===== config.mk =====
export PLATFORM = ihp-sg13g2
export DESIGN_NAME = fetch_unit
export DESIGN_NICKNAME = d
export VERILOG_FILES = /design/src/rtl/fetch_unit_pkg.sv /design/src/rtl/fetch_unit_predecode.sv /design/src/rtl/fetch_unit.sv
export SDC_FILE = /design/constraint.sdc
export NUM_CORES = 1
export LEC_CHECK = 0
export BUFFER_PORTS_ARGS = -buffer_cell sg13g2_buf_2
export CAP_MARGIN = 20
export CORE_ASPECT_RATIO = 0.7
export CORE_MARGIN = 25
export CORE_UTILIZATION = 40
export CTS_BUF_LIST = sg13g2_buf_16
export CTS_CLUSTER_DIAMETER = 80
export DETAILED_ROUTE_END_ITERATION = 8
export PLACE_DENSITY = 0.57
export SLEW_MARGIN = 20
export SYNTH_ARGS = -nofsm -noshare
export SYNTH_HDL_FRONTEND = slang
export SYNTH_SLANG_ARGS = --single-unit

===== constraint.sdc =====
create_clock -name clk -period 5.96 [get_ports clk]
set_input_delay 1.192 -clock clk [delete_from_list [all_inputs] [get_ports clk]]
set_output_delay 1.192 -clock clk [all_outputs]
set_load 0.05 [all_outputs]

===== src/rtl/fetch_unit_pkg.sv =====
// Shared instruction definitions for the fetch stage and the control unit:
// MIPS opcode/funct values, the 6-bit pre-decoded instruction codes,
// the default reset PC and the fetch FSM state type.
package fetch_unit_pkg;

    localparam logic [31:0] RESET_PC_DEFAULT = 32'h0000_3000;

    // Primary opcodes (instr[31:26])
    localparam logic [5:0] OP_SPECIAL = 6'h00;
    localparam logic [5:0] OP_J       = 6'h02;
    localparam logic [5:0] OP_JAL     = 6'h03;
    localparam logic [5:0] OP_BEQ     = 6'h04;
    localparam logic [5:0] OP_ORI     = 6'h0D;
    localparam logic [5:0] OP_LUI     = 6'h0F;
    localparam logic [5:0] OP_LW      = 6'h23;
    localparam logic [5:0] OP_SW      = 6'h2B;

    // SPECIAL function codes (instr[5:0])
    localparam logic [5:0] FN_JR      = 6'h08;
    localparam logic [5:0] FN_ADDU    = 6'h21;
    localparam logic [5:0] FN_SUBU    = 6'h23;

    // Pre-decoded instruction codes handed to the decode stage
    localparam logic [5:0] CODE_NOP     = 6'd0;
    localparam logic [5:0] CODE_ADDU    = 6'd1;
    localparam logic [5:0] CODE_SUBU    = 6'd2;
    localparam logic [5:0] CODE_ORI     = 6'd3;
    localparam logic [5:0] CODE_LW      = 6'd4;
    localparam logic [5:0] CODE_SW      = 6'd5;
    localparam logic [5:0] CODE_BEQ     = 6'd6;
    localparam logic [5:0] CODE_LUI     = 6'd7;
    localparam logic [5:0] CODE_J       = 6'd8;
    localparam logic [5:0] CODE_JAL     = 6'd9;
    localparam logic [5:0] CODE_JR      = 6'd10;
    localparam logic [5:0] CODE_UNKNOWN = 6'h3F;

    // RUN: normal fetch. WAIT_DS: redirect latched, still waiting for the delay slot word.
    typedef enum logic {
        ST_RUN     = 1'b0,
        ST_WAIT_DS = 1'b1
    } fetch_state_t;

endpackage


===== src/rtl/fetch_unit_predecode.sv =====
// Combinational pre-decoder: maps a raw 32-bit instruction word onto the
// 6-bit instruction code used by the decode stage.
module instr_predecode
    import fetch_unit_pkg::*;
(
    input  logic [31:0] instr,
    output logic [5:0]  code
);

    logic [5:0] opcode;
    logic [5:0] funct;

    assign opcode = instr[31:26];
    assign funct  = instr[5:0];

    // All-zero word is the canonical nop; otherwise classify by opcode, then funct for SPECIAL
    always_comb begin
        code = CODE_UNKNOWN;
        if (instr == 32'h0000_0000) begin
            code = CODE_NOP;
        end else begin
            case (opcode)
                OP_SPECIAL: begin
                    case (funct)
                        FN_ADDU: code = CODE_ADDU;
                        FN_SUBU: code = CODE_SUBU;
                        FN_JR:   code = CODE_JR;
                        default: code = CODE_UNKNOWN;
                    endcase
                end
                OP_ORI:  code = CODE_ORI;
                OP_LW:   code = CODE_LW;
                OP_SW:   code = CODE_SW;
                OP_BEQ:  code = CODE_BEQ;
                OP_LUI:  code = CODE_LUI;
                OP_J:    code = CODE_J;
                OP_JAL:  code = CODE_JAL;
                default: code = CODE_UNKNOWN;
            endcase
        end
    end

endmodule


===== src/rtl/fetch_unit.sv =====
// IF stage plus IF/ID pipeline register. Owns the PC, fetches from
// instruction memory, pre-decodes the fetched word and resolves
// branch/jump/jr redirects with a single MIPS delay slot.
module fetch_unit
    import fetch_unit_pkg::*;
#(
    parameter logic [31:0] RESET_PC = RESET_PC_DEFAULT
) (
    input  logic        clk,
    input  logic        reset,
    input  logic        stall,
    input  logic        flush,
    input  logic        branch_in,
    input  logic [31:0] branch_addr_in,
    input  logic        jump_in,
    input  logic [25:0] jump_addr_in,
    input  logic        jump_reg_in,
    input  logic [31:0] jump_reg_addr_in,
    output logic [31:0] imem_addr,
    input  logic [31:0] imem_rdata,
    input  logic        imem_ready,
    output logic [31:0] pc_out,
    output logic [31:0] instructure_out,
    output logic [5:0]  instr_code_out,
    output logic        valid_out
);

    fetch_state_t state_q;
    logic [31:0]  pc_q;
    logic [31:0]  tgt_q;
    logic [31:0]  pc_plus4;
    logic [31:0]  ds_pc;
    logic [31:0]  redirect_target;
    logic         redirect_ok;
    logic         redirect_take;
    logic [5:0]   fetched_code;
    logic         ifid_load;
    logic         ifid_bubble;

    instr_predecode u_predecode (
        .instr (imem_rdata),
        .code  (fetched_code)
    );

    assign imem_addr = pc_q;
    assign pc_plus4  = pc_q + 32'd4;

    // The delay slot sits right behind the instruction in decode; targets are relative to it
    assign ds_pc = pc_out + 32'd4;

    // Decode may only redirect while it holds a real instruction and nothing is pending
    assign redirect_ok   = valid_out && !stall && (state_q == ST_RUN);
    assign redirect_take = redirect_ok && (jump_reg_in || jump_in || branch_in);

    // Next-target mux, jr has highest priority, then j/jal, then taken branch
    always_comb begin
        redirect_target = ds_pc + (branch_addr_in << 2);
        if (jump_in) begin
            redirect_target = {ds_pc[31:28], jump_addr_in, 2'b00};
        end
        if (jump_reg_in) begin
            redirect_target = jump_reg_addr_in;
        end
    end

    // IF/ID update rule is the same in both FSM states; flush beats stall
    assign ifid_load   = !flush && !stall && imem_ready;
    assign ifid_bubble = flush || (!stall && !imem_ready);

    // PC, latched redirect target and FSM state
    always_ff @(posedge clk or posedge reset) begin
        if (reset) begin
            state_q <= ST_RUN;
            pc_q    <= RESET_PC;
            tgt_q   <= 32'h0000_0000;
        end else begin
            case (state_q)
                ST_RUN: begin
                    if (!stall) begin
                        if (imem_ready) begin
                            pc_q <= redirect_take ? redirect_target : pc_plus4;
                        end else if (redirect_take) begin
                            tgt_q   <= redirect_target;
                            state_q <= ST_WAIT_DS;
                        end
                    end
                end
                ST_WAIT_DS: begin
                    if (!stall && imem_ready) begin
                        pc_q    <= tgt_q;
                        state_q <= ST_RUN;
                    end
                end
                default: begin
                    state_q <= ST_RUN;
                end
            endcase
        end
    end

    // IF/ID pipeline register: capture the fetched word, insert a bubble, or hold
    always_ff @(posedge clk or posedge reset) begin
        if (reset) begin
            pc_out          <= 32'h0000_0000;
            instructure_out <= 32'h0000_0000;
            instr_code_out  <= CODE_NOP;
            valid_out       <= 1'b0;
        end else if (ifid_load) begin
            pc_out          <= pc_q;
            instructure_out <= imem_rdata;
            instr_code_out  <= fetched_code;
            valid_out       <= 1'b1;
        end else if (ifid_bubble) begin
            instructure_out <= 32'h0000_0000;
            instr_code_out  <= CODE_NOP;
            valid_out       <= 1'b0;
        end
    end

endmodule


### Word-level counts from Yosys, hierarchy flattened

Cells that the tools add are included.

* add/sub/neg operators: 3
* equality and inequality tests: 13
* muxes and demuxes: 21
* bitwise logic cells: 3
* reductions and logical operators: 18

Operators by type and width (count)
* 32-bit two-way mux: 8
* 32-bit by 3-bit adder with 32-bit output, second input constant: 2
* 32-bit one-hot mux with 2 select lines: 1
* 6-bit one-hot mux with 8 select lines: 1
* 32-bit adder: 1
* 32-bit logical NOT: 1
* 6-bit == test, second input constant: 4
* 6-bit by 4-bit == test with 1-bit output, second input constant: 3
* 6-bit two-way mux: 3
* 6-bit one-hot mux with 3 select lines: 1
* 6-bit by 2-bit == test with 1-bit output, second input constant: 2
* 1-bit logical AND: 7
* 6-bit by 3-bit == test with 1-bit output, second input constant: 1
* 6-bit logical NOT: 1
* 1-bit two-way mux: 6
* 2-bit != test, second input constant: 2
* 4-bit AND reduction: 1
* 1-bit logical NOT: 3
* 1-bit logical OR: 3
* 1-bit NOT: 3
* 3-bit AND reduction: 1
* 2-bit by 1-bit != test with 1-bit output, second input constant: 1
* 1-bit one-hot mux with 2 select lines: 1
* 2-bit nonzero test: 1

* flip-flop bits (word level): 136
* bits of input ports: 130
* output and inout bits: 103
* logic and storage cells: 65

### Longest topological paths before layout

Gate-level depths: netlist of run 1.

* depth after elaboration: 8
* depth in mapped cells: 23
* depth with buffers taken out: 17

### Modules after synthesis

Synthesis of run 1 repeated with hierarchy kept, for this count alone.

* cell total of the unflattened synthesis: 1385
* area total of the unflattened synthesis: 19189.5 sq um

By module, submodules not included
* fetch_unit: times used 1, cells each 1331, area an instance 18574.5 sq um, sequential area each 6662.5 sq um
* instr_predecode: times used 1, cells each 54, area an instance 615.0 sq um, sequential area each 0.0 sq um

### Least setup slack after synthesis of run 1

Ideal clock, no wire load.

* path kind: in2reg
* start point: input port branch_addr_in[5]
* end point: register pc_q[30], in the netlist imem_addr[30]
* setup time: 0.130 ns
* arrival time: 3.760 ns
* setup slack: 2.070 ns
* stages: 19
* buffers on the path: 2
* cell sequence: buf_1 nand2_1 mux2_1 mux2_1 a22oi_1 a221oi_1 nor4_2 nand3_1 a21o_1 a22oi_1 buf_2 nand4_1 a21o_1 a21o_1 a221oi_1 nor2b_2 mux4_1 o21ai_1 a22oi_1

* word-level cells in the longest chain between the ends: 7

Ends and longest elaborated chain
* start, declared: RTL line fetch_unit.sv:14 `input logic [31:0] branch_addr_in,`
* 32-bit adder: RTL line fetch_unit.sv:57 `redirect_target = ds_pc + (branch_addr_in << 2);`
* 32-bit two-way mux: RTL line fetch_unit.sv:58 `if (jump_in) begin`
* 32-bit two-way mux: RTL line fetch_unit.sv:61 `if (jump_reg_in) begin`
* 32-bit two-way mux: RTL line fetch_unit.sv:81 `pc_q <= redirect_take ? redirect_target : pc_plus4;`
* 32-bit two-way mux: RTL line fetch_unit.sv:80 `if (imem_ready) begin`
* 32-bit two-way mux: RTL line fetch_unit.sv:79 `if (!stall) begin`
* 32-bit one-hot mux with 2 select lines: RTL line fetch_unit.sv:77 `case (state_q)`
* end signal, assigned: RTL line fetch_unit.sv:81
* end signal, assigned: RTL line fetch_unit.sv:90 `pc_q <= tgt_q;`
* end, declared: RTL line fetch_unit.sv:29 `logic [31:0] pc_q;`

Every way passes these cells. The select of a mux whose other input is x is not followed.
A chain may end at the register's enable or synchronous reset.

### Final worst setup path of run 1

* start point: input port branch_addr_in[6]
* end point: register pc_q[30], in the netlist imem_addr[30]

Same word-level chain as after synthesis.

==> results of run 1 <==
-- through the flow --
| step | cells | worst slack (ps) | area [µm²] | total power (W) | util |
|---|---|---|---|---|---|
| after floorplan | 1305 | 2070 | 18400 | 0.00274 | - |
| after global placement | 1523 | 1290 | 20100 | 0.00307 | 0.443 |
| after detailed placement | 1523 | 1250 | 20100 | 0.00309 | 0.443 |
| after CTS | 1579 | 1540 | 22400 | 0.00469 | 0.493 |
| after global routing | 1579 | 1260 | 22400 | 0.00489 | 0.493 |
| final | 1579 | 1450 | 22400 | 0.00468 | 0.493 |
-- flip-flops by register name, summed over array words and instances (netlist names) --
| name | flops |
|---|---|
| imem_addr | 32 |
| instr_code_out | 5 |
| instructure_out | 32 |
| pc_out | 32 |
| state_q | 1 |
| tgt_q | 32 |
| valid_out | 1 |
-- report_power, final --
group	switching (W)	internal [W]
clock	0.000403	0.00119
sequential	0.000159	0.00155
combinational	0.000863	0.000508
total	0.00143	0.00325
-- placed cells by master (no fill, tap or decap), drive strengths merged, types with 28 or more instances in the layout --
cell	synthesis	layout
xor2	29	29
inv	88	95
a221oi	34	34
nand4	28	28
xnor2	65	65
o21ai	161	161
nor2	93	93
buf	132	399
a22oi	66	66
nor3	28	28
a21oi	74	74
nand2b	32	32
nand2	126	126
mux2	69	69
dfrbpq	135	135
-- cell type report --
class	count	area share
sequential	135	0.296
timing repair buffer	350	0.132
inverter	88	0.0214
clock buffer	49	0.0994
clock inverter	7	0.00170
multi-input combinational	950	0.449
-- worst max-delay path: stages --
cell      delay [ps]
buf_2             80
xor2_1           190
mux2_1           200
mux2_1           130
a22oi_1          130
a221oi_1         120
nor4_2           430
nand3_1          300
a21o_1           220
a22oi_1          200
nand4_1          210
and4_1           170
a21o_1           150
a221oi_1         300
nor2b_2          210
mux4_1           250
o21ai_1          100
a22oi_1           70
-- metal layers --
metal	vias to the layer above	share of wire	routed length, µm
Metal1	5169	-	-
Metal2	4587	0.50	24800
Metal3	186	0.48	23700
Metal4	4	0.018	913
Metal5	-	0.00026	13
-- final timing paths --
path	slack [ps]	cells after the start	end
setup reg to reg	1730	19	imem_addr[30]
hold / removal	280	2	tgt_q[8]
hold reg to reg	280	2	tgt_q[8]
max in group asynchronous	3760	6	imem_addr[21]
setup / recovery	1450	18	imem_addr[30]
min in group asynchronous	1190	2	imem_addr[2]
-- cells by family after synthesis --
family	share of synthesized area
compound gates	0.198
xor+xnor	0.0743
flops	0.360
simple gates	0.204
buf+inv	0.0926
mux	0.0703
==> run_results.csv, run 1 <==
group,metric,value,unit
outcome,status,"complete, but fails checks",
outcome,failed_checks,"max-fanout violations",
die,pin_count,233,
sta,drv_fanout,1,
grt,grtUsagemetal4,0.000869,
sta,skew,9.22,ps
cells_and_area,n_antenna_cell,0,
grt,metal3_usage,0.159,
route,routedWlPerCell,31.4,µm
grt,antenna_found_initial,0,
logic_synthesis,ys_types,37,
route,dr.first_iter.drc_count,605,
die,start_util,0.405,
logic_synthesis,synth.top_cell.area_share,0.360,
job,cap_violations,0,
placement,hpwl,40200,µm
logic_synthesis,synth_top_area_cell,"dfrbpq_1",
sta,finalCritPeriodShare,0.757,
cells_and_area,area_growth,21.8,%
power_and_ir_drop,peakVddDrop,6.41,mV
placement,gp_congestion,0.544,
cts,numCtsBuffers,49,
grt,first_global_vias,10400,
logic_synthesis,yosys_warnings,1,
route,vias,9946,
sta,rsz0062_at_grt,"false",
logic_synthesis,ys_top_cells_by_count,"o21ai_1, dfrbpq_1, nand2_1",
die,taps,0,
cells_and_area,multi_input_area,0.0100,mm²
route,drc_errors,0,
logic_synthesis,ys_seq_area_frac,0.360,
cts,clockRootBuffer,"buf_16",
grt,grt-busiest-layer,"Metal2",
logic_synthesis,synth_area,0.0184,mm²
cts,clock-sinks,135,
route,antenna_left,0,
critical_path,timing.rr.start,"pc_out[5]",
critical_path,end_kind,"flop",
hold_path,min_from,"tgt_q[8]",
grt,grt_remaining_overflow,0,
cts,cts_tree,"built",
sta,clock.fmax,222,MHz
cells_and_area,finalNetCount,1704,
die,dieArea,0.0701,mm²
sta,fin_setup_tns,0,ps
cells_and_area,fillCellCount,2720,
die,core_area,0.0454,mm²
logic_synthesis,synth_flop_cell,"dfrbpq_1",
cts,max-clock-path-buffers,3,
sta,maxSlewViolCount,0,
route,vias_per_cell,6.30,
cts,clkLatencyLatePin,290,ps
logic_synthesis,ys_ff_latch,135,
grt,grt_use_metal2,0.208,
power_and_ir_drop,p_per_area,209,mW/mm²
sta,finalSetupViolations,0,
cts,htreeDepth,5,
hold_path,hold_path.class,"reg -> reg",
cts,holdBufCountCts,0,
logic_synthesis,syn-num-nets,1435,
logic_synthesis,syn_area_per_cell,14.1,µm²
critical_path,crit_start,"branch_addr_in[6]",
sta,worstMarginPinSlew,547,ps
grt,grt_pass1_wl,73900,µm
critical_path,cp_max_fo,6,
cts,postCtsSetupBuffers,0,
critical_path,worst-endpoint-arrival,4660,ps
cells_and_area,register_area,0.00661,mm²
die,num_rows,47,
critical_path,start_kind,"input pin",
logic_synthesis,yosysMostFrequentCell,"o21ai_1",
sta,slew_headroom,0.782,
grt,track_usage,0.0906,
route,totalWireLength,49500,µm
sta,hold_violations,0,
critical_path,crit_type,"in -> reg",
power_and_ir_drop,power.leakage,1580,nW
sta,whs,284,ps
die,dieHeight,229,µm
cts,post_cts_resized,0,
logic_synthesis,synthCells,1305,
critical_path,cp.required,6110,ps
cells_and_area,drive_gt1_frac,0.183,
logic_synthesis,synthTopCellsByArea,"dfrbpq_1, o21ai_1, mux2_1, xnor2_1, nand2_1",
placement,portBuffers,230,
route,firstDrtPassIters,5,
die,die_w,306,µm
grt,grt_max_degree,17,
sta,min_period,4510,ps
cts,clk_pin_slew,20,ps
No activity file was read; power rests on OpenSTA's default activity.
==> inputs of run 2 (changes only) <==
==> constraint.sdc (replaced) <==
create_clock -name clk -period 4.7 [get_ports clk]
set_input_delay 0.94 -clock clk [delete_from_list [all_inputs] [get_ports clk]]
set_output_delay 0.94 -clock clk [all_outputs]
set_load 0.05 [all_outputs]
==> run 2 against run 1 <==
  * The flow still finishes with violations (max-fanout violations)
  * Register-to-register slack got worse by 1100 ps
  * Clock skew down 1.8 ps
  * Non-clock buffer count rose by 1
  * Total power increased by 27%
  * Routed wire length is 0.12% higher
  * Flip-flop and latch count unchanged
  * Setup slack got worse by 830 ps
  * Cell count hardly changed
  * Die area unchanged
==> run_results.csv, run 2 (synthesis results as in run 1) <==
group,metric,value,unit
outcome,status,"complete, but fails checks",
outcome,failed_checks,"max-fanout violations",
cells_and_area,multi_input_area,0.0100,mm²
die,core_area,0.0454,mm²
sta,whs,284,ps
grt,grt_max_degree,17,
cts,clock-sinks,135,
route,totalWireLength,49600,µm
sta,slew_headroom,0.792,
die,dieHeight,229,µm
sta,finalSetupViolations,0,
sta,skew,7.38,ps
sta,min_period,4080,ps
sta,maxSlewViolCount,0,
power_and_ir_drop,p_int,0.00412,W
critical_path,worst_path_largest_cell_delay,360,ps
sta,drv_fanout,1,
route,dr.first_iter.drc_count,567,
power_and_ir_drop,peakVddDrop,4.08,mV
cts,htreeDepth,5,
cts,max-clock-path-buffers,3,
cells_and_area,final_common_cell,"buf_2",
cts,numCtsBuffers,49,
cts,clockRootBuffer,"buf_16",
route,wl_metal4,1010,µm
sta,clock.fmax,245,MHz
die,num_rows,47,
placement,hpwl,40000,µm
sta,hold_violations,0,
sta,finalCritPeriodShare,0.867,
route,firstDrtPassIters,5,
cts,cts_tree,"built",
cts,clkLatencyLatePin,290,ps
critical_path,crit_chain,"and2_1, nand4_1, buf_1, nor3_1, xnor2_1, a221oi_1, nor2b_1, nand3_1, a21o_1, a22oi_1, nand4_1, a21oi_1, o21ai_1, a221oi_1, nor2b_2, mux4_1, o21ai_1, a22oi_1",
placement,portBuffers,230,
critical_path,cp_max_fo,8,
cts,clk_pin_slew,20,ps
critical_path,worst-endpoint-arrival,4230,ps
power_and_ir_drop,p_clk_frac,0.342,
grt,grt_pass1_wl,73900,µm
cts,postCtsSetupBuffers,0,
cells_and_area,n_antenna_cell,0,
critical_path,start_kind,"flop",
die,start_util,0.405,
die,taps,0,
cells_and_area,drive_gt1_frac,0.184,
power_and_ir_drop,switchingPower,0.00182,W
route,metal3_length,23500,µm
hold_path,hold_path.class,"reg -> reg",
critical_path,critPathTopFamily,"simple AND/OR/NAND/NOR gates",
power_and_ir_drop,power,0.00594,W
cts,post_cts_resized,0,
route,drc_errors,0,
placement,placed_cells,1524,
critical_path,cp.required,4860,ps
critical_path,crit_path_top_delay_cell,"nand4_1",
die,dieArea,0.0701,mm²
cells_and_area,register_area,0.00661,mm²
critical_path,end_kind,"flop",
die,die_w,306,µm
sta,rsz0062_at_grt,"false",
placement,gp_congestion,0.545,
power_and_ir_drop,power_frac_comb,0.293,
cells_and_area,area_growth,21.8,%
cells_and_area,fillCellCount,2724,
die,pin_count,233,
grt,antenna_found_initial,0,
grt,first_global_vias,10300,
route,vias,9996,
route,antenna_left,0,
sta,fin_setup_tns,0,ps
grt,track_usage,0.0909,
route,wl_metal2,25000,µm
critical_path,crit_type,"reg -> reg",
power_and_ir_drop,p_per_area,266,mW/mm²
sta,worstMarginPinSlew,521,ps
job,cap_violations,0,
route,routedWlPerCell,31.4,µm
cells_and_area,finalNetCount,1705,
power_and_ir_drop,power.leakage,1570,nW
cts,holdBufCountCts,0,
critical_path,cp_num_buf_inv,1,
grt,grt_remaining_overflow,0,
power_and_ir_drop,sw_frac_of_total,0.306,
route,vias_per_cell,6.33,
cells_and_area,layout_common_cells,"buf_2, o21ai_1, dfrbpq_1, nand2_1, buf_1",
cells_and_area,fin_cells,1580,
power_and_ir_drop,seqPwrFrac,0.365,
==> run 2: cell types whose count changed in the layout (fill, tap and decap cells not counted), sizes merged <==
cell  previous run  this run
buf            399       400
==> run 2: final cells by class <==
cell class / count / area share
inverters: 88 / 0.0214
clock inverters: 7 / 0.00170
multi-input cells: 950 / 0.449
flip-flops and latches: 135 / 0.296
clock buffers: 49 / 0.0994
repair buffers: 351 / 0.133
==> run 2: metal layers <==
metal | vias to the layer above | part of all wire | global-route usage
Metal1 | 5171 | - | -
Metal2 | 4662 | 0.50 | 0.210
Metal3 | 163 | 0.47 | 0.158
Metal4 | 0 | 0.020 | 0.000745
Metal5 | - | 0 | 0
==> run 2: worst paths after layout <==
check                          start       endpoint  slack, ps  depth (start not counted)
max                        pc_out[7]  imem_addr[30]        620                         18
min                         tgt_q[8]       tgt_q[8]        280                          2
max reg2reg                pc_out[7]  imem_addr[30]        620                         18
min reg2reg                 tgt_q[8]       tgt_q[8]        280                          2
max in group asynchronous      reset      tgt_q[19]       2710                          6
min in group asynchronous      reset   imem_addr[4]        970                          2
==> run 2: power by group through the flow <==
| stage | sequential (W) | clock [W] | combinational (W) |
|---|---|---|---|
| global route | 0.00220 | 0.00211 | 0.00190 |
| global placement | 0.00217 | 0 | 0.00172 |
| floorplan | 0.00242 | 0 | 0.00106 |
| detailed placement | 0.00217 | 0 | 0.00174 |
| CTS | 0.00217 | 0.00204 | 0.00175 |
| finish | 0.00217 | 0.00203 | 0.00174 |
==> run 2: worst min-delay path: stages (launching register included) <==
cell and delay [ps]:
dfrbpq_1 170, nand2_1 40, o21ai_1 40
==> run 2: through the flow <==
stage               area [µm²]   util  setup slack [ps]
floorplan                18400      -              1060
global placement         20100  0.443               466
detailed placement       20100  0.443               439
CTS                      22400  0.493               638
global route             22400  0.493               251
finish                   22400  0.493               623
==> inputs of run 3 (changes only) <==
--- a/config.mk
+++ b/config.mk
@@ -14,6 +14,7 @@
 export CTS_CLUSTER_DIAMETER = 80
 export DETAILED_ROUTE_END_ITERATION = 8
 export PLACE_DENSITY = 0.57
+export RECOVER_POWER = 25
 export SLEW_MARGIN = 20
 export SYNTH_ARGS = -nofsm -noshare
 export SYNTH_HDL_FRONTEND = slang
==> run 3 against run 2 <==
  * The run still ends with max-fanout violations unresolved
  * Flip-flop and latch count unchanged
  * Sequential share of layout area up 0.072 points
  * Setup slack got worse by 17 ps
  * Clock-buffer cell count unchanged
  * Worst hold slack gained 1.2 ps
  * Highest routed layer is now Metal5
==> run_results.csv, run 3 (synthesis results as in run 1) <==
group,metric,value,unit
sta,drv_fanout,1,
sta,finalCritPeriodShare,0.871,
outcome,failed_checks,"max-fanout violations",
critical_path,cp_max_fo,8,
cells_and_area,layout_common_cells,"buf_2, o21ai_1, buf_1, dfrbpq_1, nand2_1",
placement,portBuffers,230,
outcome,status,"complete, but fails checks",
sta,fin_setup_tns,0,ps
sta,finalSetupViolations,0,
power_and_ir_drop,switchingPower,0.00182,W
sta,hold_violations,0,
critical_path,worst_path_largest_cell_delay,360,ps
sta,skew,8.11,ps
critical_path,critPathTopFamily,"simple AND/OR/NAND/NOR gates",
critical_path,worst-endpoint-arrival,4250,ps
route,vias_per_cell,6.32,
cells_and_area,fin_cells,1580,
cts,cts_tree,"built",
grt,grt_remaining_overflow,0,
critical_path,start_kind,"flop",
cts,clkLatencyLatePin,290,ps
die,dieArea,0.0701,mm²
power_and_ir_drop,peakVddDrop,4.08,mV
route,dr.first_iter.drc_count,531,
grt,first_global_vias,10300,
cells_and_area,n_antenna_cell,0,
grt,antenna_found_initial,0,
critical_path,cp_num_buf_inv,2,
power_and_ir_drop,power_frac_comb,0.292,
power_and_ir_drop,p_per_area,266,mW/mm²
power_and_ir_drop,p_clk_frac,0.343,
grt,grt_pass1_wl,73900,µm
placement,gp_congestion,0.545,
sta,min_period,4090,ps
critical_path,cp.required,4860,ps
cts,max-clock-path-buffers,3,
cts,numCtsBuffers,49,
power_and_ir_drop,power.leakage,1570,nW
cts,postCtsSetupBuffers,0,
die,start_util,0.405,
sta,rsz0062_at_grt,"false",
route,firstDrtPassIters,4,
die,die_w,306,µm
critical_path,end_kind,"flop",
die,dieHeight,229,µm
cells_and_area,drive_gt1_frac,0.165,
cells_and_area,finalNetCount,1705,
cts,holdBufCountCts,0,
cts,clockRootBuffer,"buf_16",
die,core_area,0.0454,mm²
sta,clock.fmax,244,MHz
critical_path,critPathMostFrequentCell,"a22oi_1",
die,taps,0,
power_and_ir_drop,p_int,0.00412,W
route,vias,9990,
route,antenna_left,0,
cells_and_area,final_common_cell,"buf_2",
critical_path,crit_path_top_delay_cell,"nand4_1",
die,pin_count,233,
power_and_ir_drop,sw_frac_of_total,0.306,
critical_path,r2r_slack,610,ps
placement,placed_cells,1524,
sta,maxSlewViolCount,0,
sta,worstMarginPinSlew,528,ps
cts,clock-sinks,135,
route,totalWireLength,49600,µm
critical_path,crit_type,"reg -> reg",
cts,clk_pin_slew,20,ps
critical_path,crit_chain,"and4_1, buf_1, buf_1, nand4_1, and2_1, nand2b_1, a22oi_1, nor4_2, nand3_1, a21o_1, a22oi_1, nand4_1, a21oi_1, o21ai_1, a221oi_1, nor2b_2, mux4_1, o21ai_1, a22oi_1",
job,cap_violations,0,
route,routedWlPerCell,31.4,µm
power_and_ir_drop,seqPwrFrac,0.365,
cells_and_area,area_growth,21.5,%
sta,slew_headroom,0.789,
grt,grt_max_degree,17,
grt,track_usage,0.0909,
cts,htreeDepth,5,
hold_path,hold_path.class,"reg -> reg",
placement,hpwl,40000,µm
route,drc_errors,0,
die,num_rows,47,
cts,post_cts_resized,0,
==> run 3: power by group through the flow <==
stage	Sequential (W)	Clock (W)	Combinational [W]
2_1_floorplan	0.00242	0	0.00106
3_3_place_gp	0.00217	0	0.00172
3_5_place_dp	0.00217	0	0.00174
4_1_cts	0.00217	0.00204	0.00175
5_1_grt	0.00220	0.00211	0.00190
6_report	0.00217	0.00203	0.00174
==> run 3: worst paths after layout <==
check / depth (start not counted) / to / from
max reg2reg: 19 / imem_addr[30] / pc_out[5]
min reg2reg: 2 / tgt_q[0] / tgt_q[0]
min: 2 / tgt_q[0] / tgt_q[0]
max in group asynchronous: 6 / tgt_q[19] / reset
min in group asynchronous: 2 / imem_addr[4] / reset
max: 19 / imem_addr[30] / pc_out[5]
==> run 3: worst min-delay path, stage by stage, from the launching register on <==
cell and delay (ps):
dfrbpq_1 170, nand2_1 40, o21ai_1 40
==> run 3: final cells by class <==
type,instances,area (µm²)
clock buffer,49,2220
clock inverter,7,38.1
sequential,135,6610
timing repair buffer,351,2910
fill,2740,23100
multi-input combinational,950,10000
inverter,88,479
==> run 3: metrics by stage <==
stage	util	power, W	hold WS (ps)	setup WS (ps)	cell area, µm²
after global placement	0.443	0.00389	274	466	20100
after floorplan	-	0.00348	263	1060	18400
after CTS	0.493	0.00596	286	638	22400
after global routing	0.492	0.00621	302	251	22300
after detailed placement	0.443	0.00391	281	439	20100
final	0.492	0.00594	285	606	22300
==> run 3: per-layer routing <==
metal,up-vias,share of wire,track usage,routed length (µm)
Metal5,-,0.00014,0,7
Metal4,2,0.021,0.000745,1040
Metal3,174,0.47,0.158,23500
Metal2,4643,0.50,0.210,25000
Metal1,5171,-,-,-
